==> src/rtl/opb_register_bank_simulink2ppc.sv <==
// ---------------------------------------------------------------------------
// opb_register_bank_simulink2ppc
//
// Multi-channel readback bank for the OPB bus. C_NUM_CH 32-bit user-fabric
// words are captured into shadow registers in one atomic snapshot, so that
// software reads a coherent set. A snapshot is taken by a software command
// (CTRL write) or by an auto-capture timer running every C_AUTO_PERIOD cycles.
//
// Word map (offset from C_BASEADDR, in 32-bit words):
//   0        CTRL/STATUS  write: LSB = snapshot request, next bit = auto_en
//                                (honoured only when OPB_BE[3] is set)
//                         read : upper 16 bits = snap_cnt, bit 1 = auto_en
//   1        timestamp of the last snapshot (zero unless the timestamp
//            counter is built)
//   2+i      shadow of channel i, read-only (writes acked and dropped)
//   others   read as zero, acked
//
// Ports:
//   OPB_Clk, OPB_Rst_n   clock and asynchronous active-low reset
//   OPB_ABus/BE/DBus     OPB address, byte enables, write data (bit 0 = MSB)
//   OPB_RNW/select       transfer direction and request
//   OPB_seqAddr          ignored
//   Sl_DBus              read data, zero outside a read acknowledge
//   Sl_xferAck           one-cycle acknowledge, the cycle after the hit
//   Sl_errAck/retry/toutSup  tied low
//   user_data_in         channel i at bits [32i+31:32i], synchronous to OPB_Clk
//
// Build option: define REG_BANK_TIMESTAMP_EN to build a 32-bit free-running
// cycle counter that is captured at every snapshot and read at offset 1.
// ---------------------------------------------------------------------------
module opb_register_bank_simulink2ppc #(
    parameter logic [31:0] C_BASEADDR    = 32'h0108_0100,
    parameter logic [31:0] C_HIGHADDR    = 32'h0108_01FF,
    parameter int          C_OPB_AWIDTH  = 32,
    parameter int          C_OPB_DWIDTH  = 32,
    parameter int          C_NUM_CH      = 4,
    parameter int          C_AUTO_PERIOD = 1024,
    parameter string       C_FAMILY      = "virtex5"
) (
    input  logic                      OPB_Clk,
    input  logic                      OPB_Rst_n,
    input  logic [0:C_OPB_AWIDTH-1]   OPB_ABus,
    input  logic [0:3]                OPB_BE,
    input  logic [0:C_OPB_DWIDTH-1]   OPB_DBus,
    input  logic                      OPB_RNW,
    input  logic                      OPB_select,
    input  logic                      OPB_seqAddr,
    output logic [0:C_OPB_DWIDTH-1]   Sl_DBus,
    output logic                      Sl_xferAck,
    output logic                      Sl_errAck,
    output logic                      Sl_retry,
    output logic                      Sl_toutSup,
    input  logic [C_NUM_CH*32-1:0]    user_data_in
);

    localparam int                  AW       = C_OPB_AWIDTH;
    localparam int                  OFF_W    = C_OPB_AWIDTH - 2;
    localparam int                  PER_W    = $clog2(C_AUTO_PERIOD);
    localparam logic [AW-1:0]       BASE     = AW'(C_BASEADDR);
    localparam logic [AW-1:0]       HIGH     = AW'(C_HIGHADDR);
    localparam logic [PER_W-1:0]    PER_LAST = PER_W'(C_AUTO_PERIOD - 1);
    localparam bit                  FAMILY_SET = (C_FAMILY != "");

    typedef enum logic [1:0] {
        ST_IDLE = 2'd0,
        ST_ACK  = 2'd1,
        ST_WAIT = 2'd2
    } state_e;

    // Bus decode. The [0:N] ports are re-viewed as ordinary [N:0] vectors so
    // that numeric bit 0 is the OPB LSB (OPB bit 31).
    logic [AW-1:0] addr;
    logic [AW-1:0] addr_rel;
    logic [31:0]   dbus;
    logic          hit;

    assign addr     = OPB_ABus;
    assign dbus     = OPB_DBus;
    assign addr_rel = addr - BASE;
    assign hit      = OPB_select && (addr >= BASE) && (addr <= HIGH);

    // Slave FSM and latched transfer attributes
    state_e            state_q, state_d;
    logic [OFF_W-1:0]  off_q, off_d;
    logic              rnw_q, rnw_d;
    logic              be3_q, be3_d;
    logic              wr_snap_q, wr_snap_d;
    logic              wr_auto_q, wr_auto_d;

    // Capture datapath
    logic [31:0]       shadow_q [C_NUM_CH];
    logic [31:0]       shadow_d [C_NUM_CH];
    logic [15:0]       snap_cnt_q, snap_cnt_d;
    logic              auto_en_q, auto_en_d;
    logic [PER_W-1:0]  period_q, period_d;

    logic              ctrl_wr;
    logic              snap_sw;
    logic              snap_auto;
    logic              snap;
    logic [31:0]       rd_data;

    // NOTE: every signal assigned in an always_comb gets a default first, so
    // no path through the block can leave it unassigned and infer a latch.
    always_comb begin
        state_d   = state_q;
        off_d     = off_q;
        rnw_d     = rnw_q;
        be3_d     = be3_q;
        wr_snap_d = wr_snap_q;
        wr_auto_d = wr_auto_q;
        case (state_q)
            ST_IDLE: begin
                if (hit) begin
                    state_d   = ST_ACK;
                    off_d     = addr_rel[AW-1:2];
                    rnw_d     = OPB_RNW;
                    be3_d     = OPB_BE[3];
                    wr_snap_d = dbus[0];
                    wr_auto_d = dbus[1];
                end
            end
            ST_ACK:  state_d = ST_WAIT;
            // Hold off a new transfer until the master drops select, so a
            // select held across the ack is not decoded as a second hit.
            ST_WAIT: if (!OPB_select) state_d = ST_IDLE;
            default: state_d = ST_IDLE;
        endcase
    end

    // A CTRL write takes effect in its ACK cycle; the shadows and auto_en
    // show the new values from the following cycle.
    assign ctrl_wr   = (state_q == ST_ACK) && !rnw_q && (off_q == '0) && be3_q;
    assign snap_sw   = ctrl_wr && wr_snap_q;
    assign snap_auto = auto_en_q && (period_q == PER_LAST);
    // Coincident software and timer requests merge into one snapshot.
    assign snap      = snap_sw || snap_auto;

    always_comb begin
        auto_en_d  = ctrl_wr ? wr_auto_q : auto_en_q;
        snap_cnt_d = snap ? snap_cnt_q + 16'd1 : snap_cnt_q;
        // The period counter parks at zero while auto mode is off, so turning
        // it on always begins a full interval.
        period_d   = '0;
        if (auto_en_q && (period_q != PER_LAST)) begin
            period_d = period_q + PER_W'(1);
        end
        for (int i = 0; i < C_NUM_CH; i++) begin
            shadow_d[i] = snap ? user_data_in[32*i +: 32] : shadow_q[i];
        end
    end

    // NOTE: state registers use non-blocking assignments so every flop samples
    // the pre-edge values, independent of statement order.
    always_ff @(posedge OPB_Clk or negedge OPB_Rst_n) begin
        if (!OPB_Rst_n) begin
            state_q    <= ST_IDLE;
            off_q      <= '0;
            rnw_q      <= 1'b0;
            be3_q      <= 1'b0;
            wr_snap_q  <= 1'b0;
            wr_auto_q  <= 1'b0;
            snap_cnt_q <= '0;
            auto_en_q  <= 1'b0;
            period_q   <= '0;
            // NOTE: the shadow array is reset element by element; software may
            // read it before the first snapshot and must see zeros, so it is
            // kept as flops rather than an unreset RAM.
            for (int i = 0; i < C_NUM_CH; i++) begin
                shadow_q[i] <= '0;
            end
        end else begin
            state_q    <= state_d;
            off_q      <= off_d;
            rnw_q      <= rnw_d;
            be3_q      <= be3_d;
            wr_snap_q  <= wr_snap_d;
            wr_auto_q  <= wr_auto_d;
            snap_cnt_q <= snap_cnt_d;
            auto_en_q  <= auto_en_d;
            period_q   <= period_d;
            for (int i = 0; i < C_NUM_CH; i++) begin
                shadow_q[i] <= shadow_d[i];
            end
        end
    end

`ifdef REG_BANK_TIMESTAMP_EN
    logic [31:0] ts_cnt_q, ts_cnt_d;
    logic [31:0] ts_shadow_q, ts_shadow_d;

    always_comb begin
        ts_cnt_d    = ts_cnt_q + 32'd1;
        ts_shadow_d = snap ? ts_cnt_q : ts_shadow_q;
    end

    always_ff @(posedge OPB_Clk or negedge OPB_Rst_n) begin
        if (!OPB_Rst_n) begin
            ts_cnt_q    <= '0;
            ts_shadow_q <= '0;
        end else begin
            ts_cnt_q    <= ts_cnt_d;
            ts_shadow_q <= ts_shadow_d;
        end
    end
`endif

    // Read mux works on the registered state, so a read acked in the same
    // cycle as a snapshot returns the pre-snapshot contents.
    always_comb begin
        rd_data = '0;
        if (off_q == '0) begin
            rd_data = {snap_cnt_q, 14'd0, auto_en_q, 1'b0};
        end
`ifdef REG_BANK_TIMESTAMP_EN
        if (off_q == OFF_W'(1)) begin
            rd_data = ts_shadow_q;
        end
`endif
        for (int i = 0; i < C_NUM_CH; i++) begin
            if (off_q == OFF_W'(2 + i)) begin
                rd_data = shadow_q[i];
            end
        end
    end

    assign Sl_xferAck = (state_q == ST_ACK);
    assign Sl_DBus    = (state_q == ST_ACK && rnw_q) ? rd_data : '0;
    assign Sl_errAck  = 1'b0;
    assign Sl_retry   = 1'b0;
    assign Sl_toutSup = 1'b0;

    // Inputs and address bits that carry no meaning for this slave.
    logic unused_ok;
    assign unused_ok = ^{OPB_seqAddr, OPB_BE[0:2], dbus[31:2], addr_rel[1:0], FAMILY_SET};

endmodule

==> config.mk <==
export PLATFORM = ihp-sg13g2
export DESIGN_NAME = opb_register_bank_simulink2ppc
export DESIGN_NICKNAME = d
export VERILOG_FILES = /design/src/rtl/opb_register_bank_simulink2ppc.sv
export SDC_FILE = /design/constraint.sdc
export NUM_CORES = 1
export LEC_CHECK = 0
export BUFFER_PORTS_ARGS = -buffer_cell sg13g2_buf_2
export CAP_MARGIN = 20
export CORE_MARGIN = 24
export CORE_UTILIZATION = 40
export CTS_BUF_LIST = sg13g2_buf_8
export CTS_CLUSTER_SIZE = 8
export DETAILED_ROUTE_END_ITERATION = 7
export GPL_TIMING_DRIVEN = 0
export MAX_ROUTING_LAYER = Metal4
export PLACE_DENSITY = 0.75
export SKIP_LAST_GASP = 1
export SLEW_MARGIN = 0
export SYNTH_ARGS = -nofsm -noshare
export SYNTH_HDL_FRONTEND = slang
export SYNTH_SLANG_ARGS = --single-unit
export TNS_END_PERCENT = 10
==> constraint.sdc <==
create_clock -name OPB_Clk -period 4.65 [get_ports OPB_Clk]
set_input_delay 1.395 -clock OPB_Clk [delete_from_list [all_inputs] [get_ports OPB_Clk]]
set_output_delay 1.395 -clock OPB_Clk [all_outputs]
set_load 0.01 [all_outputs]
==> out/results.ini <==
[status]
status = complete, but fails checks
violations = fanout limit

[detailed_routing]
final_antenna_net_count = 0
dr.pass1.iters = 4
wl_um = 37300
viasPerCell = 6.31
vias = 6281
drtIter0Drc = 231
route.detailed.drc = 0
wire_per_inst_um = 37.5

[sta]
setup_viol = 0
finalClockSkew_ns = 0.00855
worstMarginPinSlew_ns = 0.647
hold_violations = 0
relSlewSlack_pct = 74.2
holdWs_ns = 0.272
slew_viol_final = 0
grt_setup_unrepaired = no
min_period_ns = 3.32
drv_fanout = 1
setup_tns_ns = 0
fmax_mhz = 301
fin_crit_sh_pct = 71.4

[clock_network]
hold_buffers = 0
clkSlewWorstSetupHoldPaths_ns = 0.03
h-tree-depth = 5
ctsLongestPathBuffers = 3
cts_buffers = 49
clock_latency_ns = 0.31
cts-root-buf = buf_8
cts_resized = 0
postCtsSetupBuffers = 0
cts_sinks = 191
cts_tree = done

[floorplan]
core_mm2 = 0.0391
nWellTaps = 0
initial_utilization_pct = 40.6
die_w_um = 247
io_pins = 237
rows = 52
die_area_mm2 = 0.0611
die_h_um = 247

[logic_synthesis]
synth_comb_area_leader = multiplexers
ys_warn_count = 1
netlist_area_mm2 = 0.0159
syn_inst = 678
synthDistinctLibCells = 33
synth-simple-area-share_pct = 8.35
synthMuxAreaShare_pct = 17.7
synth_xor_area_share_pct = 2.20
syn_avg_cell_area_um2 = 23.4
yosysSeqAreaShare_pct = 59.0
synth_compound_area_share_pct = 7.13
synth_seq_cells = 191

[critical_path]
timing.rr.start = period_q[0]
crit_path_end_kind = primary output
crit_required_ns = 3.25
r2r_cells = 8
crit_start = off_q[13]
path_class = flip-flop to primary output
cp_data_arrival_time_ns = 1.93
crit_fanout = 8
rrSetupSlack_ns = 2.24
r2r_end = shadow_q[126]
crit_path_end = Sl_DBus[1]
cp-start-kind = flip-flop

[place]
dp_cells = 946
io_buffers = 197
gp_congestion = 0.731
dpl.hpwl_um = 30500

[grt]
antenna_found_initial = 0
grt_use_total_pct = 11.0
overflow = 0
grt_pass1_wl_um = 54400
grt_pass1_vias = 7011
grt_max_degree = 17

[layout]
antenna_cells = 0
final_nets = 1198
final_common_cell = buf_2
layout-drive-gt1-share_pct = 26.7
finalNonFillerCells = 996
final_cell_mix = buf_2, dfrbpq_1, mux2_1
area_growth_pct = 21.8
utilization_pct = 49.5

[power]
ir_drop_uv = 2680
p_leak_nw = 1380
p_per_area_mw_per_mm2 = 186

[worst_hold_path]
hp-class = flip-flop to flip-flop
hold_path_depth = 1

[run]
cap_violations = 0

per-layer routing:
| layer | routed length, um | up-vias | global-route usage [%] |
|---|---|---|---|
| Metal2 | 19200 | 2984 | 18.5 |
| Metal1 | - | 3241 | - |
| Metal5 | 0 | - | - |
| Metal3 | 17800 | 56 | 13.7 |
| Metal4 | 335 | 0 | 0.0423 |
stage by stage:
step	instance area (um^2)	total power [W]	worst slack, ns
finish	19300	0.00360	1.33
global route	19300	0.00369	1.13
CTS	19300	0.00361	1.28
detailed placement	18200	0.00238	1.62
global placement	17700	0.00239	0.685
floorplan	15900	0.00230	2.22
report_power, final:
group          switching [W]  total, W  internal (W)
clock network       0.000461   0.00123      0.000772
registers          0.0000190   0.00226       0.00224
logic              0.0000460  0.000109     0.0000632
total               0.000526   0.00360       0.00307
state kept, by name, summed over array words and instances (netlist names):
| register | count |
|---|---|
| auto_en_q | 1 |
| be3_q | 1 |
| off_q | 30 |
| period_q | 10 |
| rnw_q | 1 |
| shadow_q | 128 |
| snap_cnt_q | 16 |
| state_q | 2 |
| wr_auto_q | 1 |
| wr_snap_q | 1 |
critical path, cell delays in order, from the launching register on:
cell	delay (ns)
dfrbpq_1	0.18
nor4_1	0.18
nand4_1	0.16
buf_2	0.13
nor2_1	0.07
nand3_1	0.11
buf_1	0.14
buf_1	0.15
buf_1	0.18
a21oi_1	0.18
buf_2	0.14
cell usage after synthesis, drive strengths merged:
library cell / count / area, um^2
a21oi: 28 / 254
and4: 4 / 58.1
nor2b: 41 / 376
or3: 1 / 12.7
xnor2: 11 / 160
dfrbpq: 191 / 9360
and2: 7 / 63.5
o21ai: 20 / 181
tielo: 1 / 7.26
nand2b: 22 / 200
nand4: 8 / 87.1
nor3: 3 / 27.2
a22oi: 64 / 694
nor2: 16 / 120
or2: 1 / 9.07
or4: 1 / 14.5
and3: 1 / 12.7
inv: 7 / 38.1
nor4: 15 / 185
nand3: 7 / 63.5
nand2: 11 / 83.5
nand3b: 1 / 12.7
buf: 49 / 838
xor2: 13 / 189
mux2: 155 / 2810
cell families after synthesis:
kind of cell    after synthesis
buf+inv                      56
compound gates              112
mux                         155
flops                       191
xor+xnor                     24
simple gates                139
other cells                   1
cell type report:
type | instances | area [um^2]
clock inverter | 1 | 5.44
clock buffer | 49 | 1160
tie | 3 | 21.8
fill | 2150 | 19700
inverter | 7 | 38.1
buffer | 49 | 838
sequential | 191 | 9360
multi-input combinational | 430 | 5620
timing repair buffer | 266 | 2290
worst min-delay path by stage:
stage | endpoint | from
5_1_grt | off_q[26] | off_q[26]
6_report | off_q[26] | off_q[26]
2_1_floorplan | snap_cnt_q[15] | snap_cnt_q[15]
4_1_cts | off_q[25] | off_q[25]
3_3_place_gp | off_q[8] | off_q[8]
3_5_place_dp | off_q[10] | off_q[10]
Power figures use the tool's default switching activity.
